==> src/rtl/freq_div_pkg.sv <==
// Shared constants and types for the programmable clock-enable divider.
//   DIV_WIDTH        default width of the half-period counter
//   CLK_HZ           nominal system clock frequency
//   DEFAULT_DIV_2KHZ half-period giving 2 kHz from CLK_HZ
//   load_state_t     encoding of the half-period load handshake FSM
package freq_div_pkg;

    localparam int DIV_WIDTH        = 16;
    localparam int CLK_HZ           = 50_000_000;
    localparam int DEFAULT_DIV_2KHZ = 12500;

    typedef enum logic {
        IDLE = 1'b0,
        PEND = 1'b1
    } load_state_t;

endpackage

==> src/rtl/div_counter.sv <==
// Up-counter with enable, synchronous clear and a terminal-count compare.
//   clk, rst  clock and asynchronous active-high reset
//   en        count enable; tc is only raised while enabled
//   clr       synchronous clear, wins over en and tc
//   term      terminal value (full-width equality compare)
//   cnt       current count
//   tc        terminal count reached this cycle; cnt wraps to 0 on the next edge
module div_counter
    import freq_div_pkg::*;
#(
    parameter int WIDTH = DIV_WIDTH
) (
    input  logic             clk,
    input  logic             rst,
    input  logic             en,
    input  logic             clr,
    input  logic [WIDTH-1:0] term,
    output logic [WIDTH-1:0] cnt,
    output logic             tc
);

    assign tc = en & ~clr & (cnt == term);

    always_ff @(posedge clk or posedge rst) begin
        if (rst) begin
            cnt <= '0;
        end else if (clr || tc) begin
            cnt <= '0;
        end else if (en) begin
            cnt <= cnt + WIDTH'(1);
        end
    end

endmodule

==> src/rtl/prog_freq_div.sv <==
// Runtime-programmable 50%-duty clock-enable generator.
//   clk, rst   system clock, asynchronous active-high reset
//   en         1 = run, 0 = freeze counter and output
//   sync_clr   synchronous phase restart (cnt=0, clk_div=0)
//   div_val    requested half-period in clk cycles (0 treated as 1)
//   load       one-cycle request to adopt div_val
//   load_ack   one-cycle pulse when the new half-period becomes active
//   busy       a load is pending and not yet applied
//   clk_div    divided square wave, period 2*hp
//   tick       pulse on every clk_div toggle
//   rise_tick  pulse coincident with clk_div 0->1
//   fall_tick  pulse coincident with clk_div 1->0
//
// A new half-period only takes effect at a terminal count (so the running
// half-period always finishes with the old value), when frozen, or on sync_clr.
module prog_freq_div
    import freq_div_pkg::*;
#(
    parameter int WIDTH       = DIV_WIDTH,
    parameter int DEFAULT_DIV = DEFAULT_DIV_2KHZ
) (
    input  logic             clk,
    input  logic             rst,
    input  logic             en,
    input  logic             sync_clr,
    input  logic [WIDTH-1:0] div_val,
    input  logic             load,
    output logic             load_ack,
    output logic             busy,
    output logic             clk_div,
    output logic             tick,
    output logic             rise_tick,
    output logic             fall_tick
);

    load_state_t      state_q, state_d;
    logic [WIDTH-1:0] hp;
    logic [WIDTH-1:0] pend_val;
    logic [WIDTH-1:0] div_clamped;
    logic [WIDTH-1:0] cnt;
    logic             tc;
    logic             apply;
    logic             capture;

    // hp is never 0, so hp-1 cannot underflow
    div_counter #(.WIDTH(WIDTH)) u_cnt (
        .clk  (clk),
        .rst  (rst),
        .en   (en),
        .clr  (sync_clr),
        .term (hp - WIDTH'(1)),
        .cnt  (cnt),
        .tc   (tc)
    );

    assign div_clamped = (div_val == '0) ? WIDTH'(1) : div_val;
    assign busy        = (state_q == PEND);

    always_ff @(posedge clk or posedge rst) begin
        if (rst) begin
            state_q <= IDLE;
        end else begin
            state_q <= state_d;
        end
    end

    // A load arriving together with an apply stays pending for the next boundary
    always_comb begin
        state_d = state_q;
        apply   = 1'b0;
        capture = 1'b0;
        case (state_q)
            IDLE: begin
                if (load) begin
                    capture = 1'b1;
                    state_d = PEND;
                end
            end
            PEND: begin
                if (tc || !en || sync_clr) begin
                    apply   = 1'b1;
                    state_d = load ? PEND : IDLE;
                end
                if (load) begin
                    capture = 1'b1;
                end
            end
            default: state_d = IDLE;
        endcase
    end

    always_ff @(posedge clk or posedge rst) begin
        if (rst) begin
            hp        <= WIDTH'(DEFAULT_DIV);
            pend_val  <= '0;
            load_ack  <= 1'b0;
            clk_div   <= 1'b0;
            tick      <= 1'b0;
            rise_tick <= 1'b0;
            fall_tick <= 1'b0;
        end else begin
            if (capture) begin
                pend_val <= div_clamped;
            end
            if (apply) begin
                hp <= pend_val;
            end
            load_ack  <= apply;
            tick      <= tc;
            rise_tick <= tc & ~clk_div;
            fall_tick <= tc & clk_div;
            if (sync_clr) begin
                clk_div <= 1'b0;
            end else if (tc) begin
                clk_div <= ~clk_div;
            end
        end
    end

endmodule

==> config.mk <==
export PLATFORM = asap7
export DESIGN_NAME = prog_freq_div
export DESIGN_NICKNAME = d
export VERILOG_FILES = /design/src/rtl/freq_div_pkg.sv /design/src/rtl/div_counter.sv /design/src/rtl/prog_freq_div.sv
export SDC_FILE = /design/constraint.sdc
export NUM_CORES = 1
export LEC_CHECK = 0
export BUFFER_PORTS_ARGS = -buffer_cell BUFx2_ASAP7_75t_R
export CORE_MARGIN = 2.5
export CORE_UTILIZATION = 43
export CORNER = BC
export DETAILED_ROUTE_END_ITERATION = 8
export GPL_ROUTABILITY_DRIVEN = 0
export PLACE_DENSITY = 0.71
export REMOVE_ABC_BUFFERS = 1
export SETUP_SLACK_MARGIN = 15.0
export SYNTH_ARGS = -nofsm -noshare
export SYNTH_HDL_FRONTEND = slang
export SYNTH_HIERARCHICAL = 1
export SYNTH_MINIMUM_KEEP_SIZE = 0
export SYNTH_SLANG_ARGS = --single-unit
==> constraint.sdc <==
# times in ps, capacitances in fF
create_clock -name clk -period 420 [get_ports clk]
set_input_delay 0 -clock clk [delete_from_list [all_inputs] [get_ports clk]]
set_output_delay 0 -clock clk [all_outputs]
set_load 2 [all_outputs]
-- Word level (Yosys, flattened, before mapping)
Index checks and enable logic that the tools add are counted.
W data, S select, Z words.
- register bits after elaboration: 54
- input bits: 21
- output and inout port bits: 6
- add/subtract/negate cells: 2
- equality and inequality tests: 1
- multiplexer cells: 10
- bitwise gates (word level): 7
- reduce and logical (&&, ||, !) cells: 7
- operators by type and width (cell ; count):
    $mux W16 ; 3
    $add A16 B1 Y16 const B ; 1
    $eq A16 B16 Y1 ; 1
    $logic_not A16 Y1 ; 1
    $sub A16 B1 Y16 const B ; 1
    $mux W1 ; 6
    $and A1 B1 Y1 ; 4
    $reduce_bool A2 Y1 ; 2
    $logic_or A1 B1 Y1 ; 3
    $not A1 Y1 ; 3
    $pmux W1 S2 ; 1
    $logic_not A1 Y1 ; 1

-- Longest topological paths before layout
Gate-level depths: netlist of the first run.
- depth in word-level cells: 7
- gate-level depth with buffers: 13

-- By module
The synthesis of the first run kept the hierarchy.
- by module, submodules not included (module ; times used ; cells an instance ; area an instance (µm²) ; seq. area each (µm²)):
    prog_freq_div ; 1 ; 161 ; 26.871 ; 14.405
    div_counter ; 1 ; 115 ; 15.834 ; 6.065

-- Least setup slack after synthesis of the first run
OpenSTA, ideal clock, no wires.
- path kind: flip-flop to flip-flop
- from: reg hp[0]
- to: reg hp[0]
- arrival: 355.4 ps
- required time: 404.9 ps
- slack: 49.5 ps
- stages on the path, launching flop included: 14
- cells stage by stage: DFFASRHQNx1 > AND5x2 > AND4x2 > AND4x2 > XNOR2x2 > XNOR2x2 > OR3x1 > OR4x1 > NOR2x1 > NOR2x1 > AO21x1 > BUFx2 > AND2x2 > AOI21x1
- word-level cells in the longest chain between the ends: 7
- ends and longest elaborated chain (item ; RTL line ; text):
    from (decl) ; prog_freq_div.sv:37 ; logic [WIDTH-1:0] hp;
    from (signal assigned) ; prog_freq_div.sv:94 ; hp <= WIDTH'(DEFAULT_DIV);
    from (signal assigned) ; prog_freq_div.sv:106 ; hp <= pend_val;
    $sub A16 B1 Y16 ; prog_freq_div.sv:51 ; .term (hp - WIDTH'(1)),
    $eq A16 B16 Y1 ; div_counter.sv:22 ; assign tc = en & ~clr & (cnt == term);
    $and A1 B1 Y1 ; div_counter.sv:22 ;
    via tc ; prog_freq_div.sv:41 ; logic tc;
    $logic_or A1 B1 Y1 (2 in a row) ; prog_freq_div.sv:80 ; if (tc || !en || sync_clr) begin
    $mux W1 ; prog_freq_div.sv:80 ;
    $mux W1 ; prog_freq_div.sv:72 ; case (state_q)
The timed path passes the listed nets, and every way through them passes these cells.
A chain may end at the register's enable or synchronous reset.

-- Worst setup path after layout of the first run
- from: reg hp[2]
- to: reg hp[9]
Same word-level chain as after synthesis.

==> metrics.yaml, run 1 <==
status: "complete, no violations"
wl_m2_um: 287
worst_pin_slew_ps: 253
clkLatencyLatePin_ps: 44
start_util_pct: 44.1
drt-total-wl_um: 768
postRouteAntennaNets: 0
hold_class: "input pin to flip-flop"
core_um2: 96.1
fin_tns_setup_ps: 0
yosysWarningCount: 33
critical_path.startpoint_type: "flip-flop"
syn_area_um2: 42.4
n_antenna_cell: 0
ctsResizeCount: 0
crit_family: "simple AND/OR/NAND/NOR gates"
first_global_vias: 2822
slew_headroom_pct: 20.8
finalHoldViolCount: 0
crit_buf_inv: 1
timing.final.crit_share_pct: 91.7
clock-root-buffer: "BUFx2"
cts_made_buffers: 5
pwr_density_cell_nw_per_um2: 6830
finalClockSkew_ps: 5.39
placed_area_um2: 48.3
critPathMaxFanout: 13
ir_drop_v: 0.00209
grt_pass1_wl_um: 1290
via_per_inst: 5.93
grt_use_total_pct: 4.24
portBuffers: 26
cts_tree: "built"
critical_path_class: "flip-flop to flip-flop"
min_from: "div_val[4]"
grt_overflow: 0
drive_above_1_share_pct: 45.1
fin_nets: 430
fin_ws_ps: 34.7
cts_setup_buffers: 0
drv_slew: 0
first_pass_iters: 4
fin_crit_ps: 385
cpPeakStageDelay_ps: 58
syn_to_final_growth_pct: 25.9
wl_per_cell_um: 1.59
clock_sinks: 54
drt_iter0_drc: 105
die_h_um: 14.9
rsz0062_at_grt: "no"
r2r-start: "hp[2]$_DFFE_PP1P_"
worstPathArrival_ps: 415
hold_buffers: 61
fin_area_um2: 53.3
cp_slowest_cell: "DFFASRHQNx1"
rows: 36
syn_area_per_cell_um2: 0.158
clk_pin_slew_ps: 38
pre_cts_slack_ps: 44.4
dr_wl_m3_um: 400
drc: 0
fp.dieArea_um2: 223
num_io_pins: 27
wl_m4_um: 51
crit_start: "hp[2]$_DFFE_PP1P_"
fmax_mhz: 2600
netlist_instances: 268
end_kind: "flip-flop"
crit_required_ps: 450
final-setup-viol-count: 0
grt_start_max_net_pins: 39
cap_violations: 0
dp_hpwl_um: 566
p_leak_nw: 26.1
holdWs_ps: 1.44
fill_cells: 515
vias: 2857
die_w_um: 14.9
cp_cell_sequence: "AND5x2, AND4x2, AND2x2, XNOR2x2, XNOR2x2, OR4x1, OR5x1, NOR2x1, NOR2x1, AO21x1, BUFx3, AND2x2, AOI21x1"
cts_max_level: 2
clockBufferDepth: 2
-- power by group --
group	total, mW	internal (mW)	switching (mW)
Clock	0.0853	0.0226	0.0627
Sequential	0.182	0.163	0.0185
Combinational	0.0974	0.0560	0.0414
Total	0.364	0.242	0.123
-- metrics by stage --
| stage | power [mW] | utilization [%] | cells |
|---|---|---|---|
| finish | 0.364 | 55.5 | 482 |
| global route | 0.377 | 55.5 | 482 |
| CTS | 0.366 | 55.5 | 482 |
| detailed placement | 0.269 | 50.2 | 413 |
| global placement | 0.268 | 50.2 | 413 |
| floorplan | 0.253 | - | 312 |
-- worst register-to-register path, stage by stage (launching register included) --
cell and delay (ps):
DFFASRHQNx1 58, AND5x2 37, AND4x2 34, AND2x2 19
XNOR2x2 21, XNOR2x2 24, OR4x1 23, OR5x1 40
NOR2x1 21, NOR2x1 15, AO21x1 25, BUFx3 24
AND2x2 22, AOI21x1 9
-- placed cells by master, fill, tap and decap left out, types with 8 or more instances in the layout --
cell type and count:
OR3x1 8, XNOR2x2 28, OA21x2 20, BUFx2 93, OR4x1 8, DFFASRHQNx1 54, AND2x2 29, AOI21x1 17
NAND2x1 19, INVx1 22, AND3x1 12, TIEHIx1 54
-- state kept, by name, summed over array words and instances (netlist names) --
register and cells:
rise_tick 1, hp 16, u_cnt/cnt 16, clk_div 1
load_ack 1, fall_tick 1, pend_val 16, tick 1
busy 1
-- final timing paths --
| kind | cells past startpoint | slack [ps] | endpoint |
|---|---|---|---|
| min reg2reg | 1 | 39 | hp[9]$_DFFE_PP0P_ |
| min in group asynchronous | 6 | 10 | u_cnt/cnt[2]$_DFFE_PP0P_ |
| max | 13 | 35 | hp[9]$_DFFE_PP0P_ |
| max reg2reg | 13 | 35 | hp[9]$_DFFE_PP0P_ |
| max in group asynchronous | 5 | 279 | hp[13]$_DFFE_PP1P_ |
| min | 5 | 1 | pend_val[4]$_DFFE_PP0P_ |
-- final cells by class --
cell class,instances,area (um^2),area share (%)
sequential,54,20.5,38.4
multi-input combinational,181,20.1,37.7
timing repair buffer,90,6.66,12.5
tie,54,2.36,4.43
tap,72,2.10,3.94
inverter,23,1.02,1.91
clock buffer,6,0.437,0.821
clock inverter,2,0.160,0.301
-- layer usage --
layer | part of all wire (%) | track usage [%] | vias up
M1 | - | - | 1130
M2 | 37 | 8.60 | 1598
M3 | 52 | 8.93 | 108
M4 | 6.6 | 1.71 | 21
M5 | 3.6 | 1.31 | 0
M6 | 0 | 0 | 0
M7 | 0 | 0 | -
Note: power is estimated with default switching activity, not from simulation.
==> run 2: changes to the inputs <==
Clock period 420 ps to 460 ps, I/O delays scaled along.
==> metrics.yaml, run 2 (synthesized netlist as in run 1, its figures left out) <==
fin_crit_ps: 413
vias: 2918
mostFrequentLayoutCells: "BUFx2 (105), DFFASRHQNx1 (54), TIEHIx1 (54)"
reg_top3: "hp: 16 flops, pend_val: 16 flops, u_cnt/cnt: 16 flops"
min_to: "pend_val[13]$_DFFE_PP0P_"
min_from: "div_val[13]"
n_antenna_cell: 0
ir_drop_v: 0.00178
num_io_pins: 27
cts_made_buffers: 5
drive_above_1_share_pct: 46.4
drv_slew: 0
grt_overflow: 0
dp_hpwl_um: 562
drt_iter0_drc: 87
portBuffers: 26
end_kind: "flip-flop"
slew_headroom_pct: 20.8
wl_m2_um: 290
clock_sinks: 54
clkLatencyLatePin_ps: 45
status: "complete, no violations"
cap_violations: 0
layout_commonest_cell: "BUFx2"
fp.dieArea_um2: 223
crit_required_ps: 485
first_pass_iters: 4
core_um2: 96.1
worst_pin_slew_ps: 254
pwr_density_cell_nw_per_um2: 6250
syn_to_final_growth_pct: 27.4
critical_path_class: "flip-flop to flip-flop"
rrSetupSlack_ps: 47
finalClockSkew_ps: 5.56
wl_m4_um: 56
clock-root-buffer: "BUFx2"
r2r-start: "hp[2]$_DFFE_PP1P_"
worstPathArrival_ps: 438
timing.final.crit_share_pct: 89.7
wl_per_cell_um: 1.56
fill_cells: 480
holdPathStages: 5
finalHoldViolCount: 0
p_leak_nw: 26.4
grt_use_total_pct: 4.15
r2r_end: "load_ack$_DFF_PP0_"
dr_wl_m3_um: 390
fin_tns_setup_ps: 0
clockBufferDepth: 2
grt_pass1_wl_um: 1270
clk_pin_slew_ps: 40
first_global_vias: 2755
reg2regPathDepth: 11
die_h_um: 14.9
drt-total-wl_um: 769
cts_tree: "built"
via_per_inst: 5.93
final-setup-viol-count: 0
cts_max_level: 2
fin_nets: 440
postRouteAntennaNets: 0
hold_class: "input pin to flip-flop"
critPathMaxFanout: 17
fmax_mhz: 2420
die_w_um: 14.9
start_util_pct: 44.1
drc: 0
rows: 36
grt_start_max_net_pins: 39
utilization_pct: 56.2
rsz0062_at_grt: "no"
critical_path.startpoint_type: "flip-flop"
## run 2: changes by cell type in the layout (fill, tap and decap cells not counted)
| cell | before | now |
|---|---|---|
| BUFx3 | 2 | 0 |
| INVx5 | 0 | 2 |
| BUFx6f | 1 | 0 |
| INVx4 | 1 | 0 |
| BUFx2 | 93 | 105 |
## run 2: how the worst max path moves through the flow
stage                            from                  to  slack [ps]  depth (start not counted)
floorplan           hp[0]$_DFFE_PP0P_  load_ack$_DFF_PP0_          82                         11
global placement    hp[0]$_DFFE_PP0P_  load_ack$_DFF_PP0_          62                         11
detailed placement  hp[0]$_DFFE_PP0P_  load_ack$_DFF_PP0_          57                         11
CTS                 hp[2]$_DFFE_PP1P_  load_ack$_DFF_PP0_          51                         11
global route        hp[2]$_DFFE_PP1P_  load_ack$_DFF_PP0_          34                         11
finish              hp[2]$_DFFE_PP1P_  load_ack$_DFF_PP0_          47                         11
## run 2: repair_timing
action                                  in CTS  in global routing
endpoints found under the setup margin       0                  0
gates resized for setup                      0                  0
hold buffers                                66                  8
hold endpoints to repair                    37                  8
setup buffers                                0                  0
## run 2: final cells by class
cell class                 count  area (um^2)  area share (%)
sequential                    54         20.5            37.9
timing repair buffer         100         7.29            13.5
inverter                      23         1.02            1.89
tap                           72         2.10            3.89
clock inverter                 3        0.277           0.513
multi-input combinational    181         20.1            37.2
tie                           54         2.36            4.38
clock buffer                   5        0.365           0.675
## run 2: per-stage QoR
stage               power, mW  cells  hold WS [ps]  area [um^2]  setup slack, ps
global route            0.349    492         0.204         54.0             34.0
detailed placement      0.244    410          16.8         47.9             56.7
floorplan               0.231    312          1.31         43.9             81.5
CTS                     0.337    484        0.0364         53.4             51.4
finish                  0.337    492          1.76         54.0             47.2
global placement        0.243    410          16.8         47.9             61.9
## run 2: worst max-delay path, stage by stage (launching register included)
cell	delay [ps]
DFFASRHQNx1	59
AND5x2	36
AND4x2	33
AND4x2	27
XNOR2x2	22
XNOR2x2	24
OR3x1	21
OR4x1	33
NOR2x1	20
NOR2x1	15
AO21x1	43
INVx2	47
## run 2: per-layer routing
metal | GRT usage, % | part of all wire [%]
M4 | 1.60 | 7.3
M6 | 0 | 0
M2 | 8.58 | 38
M3 | 8.56 | 51
M7 | 0 | 0
M5 | 1.38 | 4.0
## run 2: power by group
| part | total [mW] | switching, mW | internal [mW] |
|---|---|---|---|
| Combinational | 0.0888 | 0.0372 | 0.0515 |
| Sequential | 0.166 | 0.0175 | 0.149 |
| Clock | 0.0820 | 0.0614 | 0.0207 |
==> run 3: changes to the inputs <==
Settings changed: CORE_UTILIZATION 43 to 35, PLACE_DENSITY 0.71 to 0.62.
==> metrics.yaml, run 3 (synthesized netlist as in run 1, its figures left out) <==
status: "finished with violations"
violations: "hold timing"
die_w_um: 16
multiInputGateArea_um2: 20.1
pre_cts_slack_ps: 56.0
vias: 2829
mostFrequentLayoutCells: "BUFx2 (87), DFFASRHQNx1 (54), TIEHIx1 (54)"
rsz0062_at_grt: "no"
wl_m2_um: 294
portBuffers: 26
grt_overflow: 0
min_from: "sync_clr"
placed_area_um2: 48.2
end_kind: "flip-flop"
rows: 40
fin_tns_setup_ps: 0
syn_to_final_growth_pct: 26.1
grt_pass1_wl_um: 1270
drv_slew: 0
fill_cells: 593
cts_made_buffers: 5
cap_violations: 0
drc: 0
total_power_mw: 0.345
drt_iter0_drc: 57
drive_above_1_share_pct: 44.7
via_per_inst: 5.81
core_um2: 118
fp.dieArea_um2: 256
worstPathArrival_ps: 438
slew_headroom_pct: 20.1
cts_tree: "built"
worst_pin_slew_ps: 256
place_inst: 418
clk_pin_slew_ps: 24
hold_buffers: 61
reg_top3: "hp: 16 flops, pend_val: 16 flops, u_cnt/cnt: 16 flops"
grt_start_max_net_pins: 39
finalHoldViolCount: 1
critPathMaxFanout: 17
crit_start: "hp[0]$_DFFE_PP0P_"
crit_required_ps: 486
utilization_pct: 45.1
first_global_vias: 2611
cts_max_level: 2
final-setup-viol-count: 0
clock_sinks: 54
first_pass_iters: 3
ctsResizeCount: 0
clkLatencyLatePin_ps: 46
timing.final.crit_share_pct: 89.5
start_util_pct: 35.8
dp_hpwl_um: 570
n_antenna_cell: 0
p_leak_nw: 26.0
fin_area_um2: 53.4
dr_wl_m3_um: 381
seq_area_um2: 20.5
fmax_mhz: 2430
critical_path.startpoint_type: "flip-flop"
critical_path_class: "flip-flop to flip-flop"
postRouteAntennaNets: 0
ir_drop_v: 0.00175
finalClockSkew_ps: 4.58
hold_class: "input pin to flip-flop"
cts_setup_buffers: 0
fin_ws_ps: 48.4
r2r-start: "hp[0]$_DFFE_PP0P_"
fin_crit_ps: 412
wl_m4_um: 57
die_h_um: 16
final_cells: 487
layout_commonest_cell: "BUFx2"
wl_per_cell_um: 1.55
drt-total-wl_um: 755
grt_use_total_pct: 3.59
pwr_density_cell_nw_per_um2: 6460
clockBufferDepth: 2
holdWs_ps: -0.0952
num_io_pins: 27
fin_nets: 427
clock-root-buffer: "BUFx4"
[run 3: cell types whose count changed in the layout (fill, tap and decap cells not counted)]
cell	delta
BUFx4	+5
BUFx2	-18
[run 3: power by group]
part | internal (mW) | switching, mW
Clock | 0.0314 | 0.0614
Sequential | 0.149 | 0.0175
Combinational | 0.0497 | 0.0364
Total | 0.230 | 0.115
[run 3: path summary, 6_finish.rpt]
kind | depth (start not counted) | end | slack, ps
max | 11 | load_ack$_DFF_PP0_ | 48
max reg2reg | 11 | load_ack$_DFF_PP0_ | 48
min in group asynchronous | 5 | u_cnt/cnt[7]$_DFFE_PP0P_ | 5
max in group asynchronous | 4 | hp[13]$_DFFE_PP1P_ | 332
min | 5 | u_cnt/cnt[1]$_DFFE_PP0P_ | -0.1
min reg2reg | 1 | hp[3]$_DFFE_PP0P_ | 39
[run 3: worst max-delay path: stages (launching register included)]
cell         delay, ps
DFFASRHQNx1         63
AND5x2              34
AND4x2              33
AND4x2              27
XNOR2x2             22
XNOR2x2             24
OR3x1               20
OR4x1               33
NOR2x1              21
NOR2x1              15
AO21x1              43
INVx2               46
[run 3: cell type report]
cell class	count	share of cell area [%]
clock buffer	5	0.956
clock inverter	3	0.519
inverter	23	1.91
multi-input combinational	181	37.6
sequential	54	38.3
tap	80	4.37
tie	54	4.42
timing repair buffer	87	11.9
[run 3: metal layers]
metal / up-vias / global-route usage, % / part of all wire [%]
M3: 91 / 7.31 / 50
M7: - / 0 / 0
M4: 20 / 1.61 / 7.5
M5: 0 / 0.978 / 2.8
M1: 1123 / - / -
M6: 0 / 0 / 0
M2: 1595 / 7.51 / 39
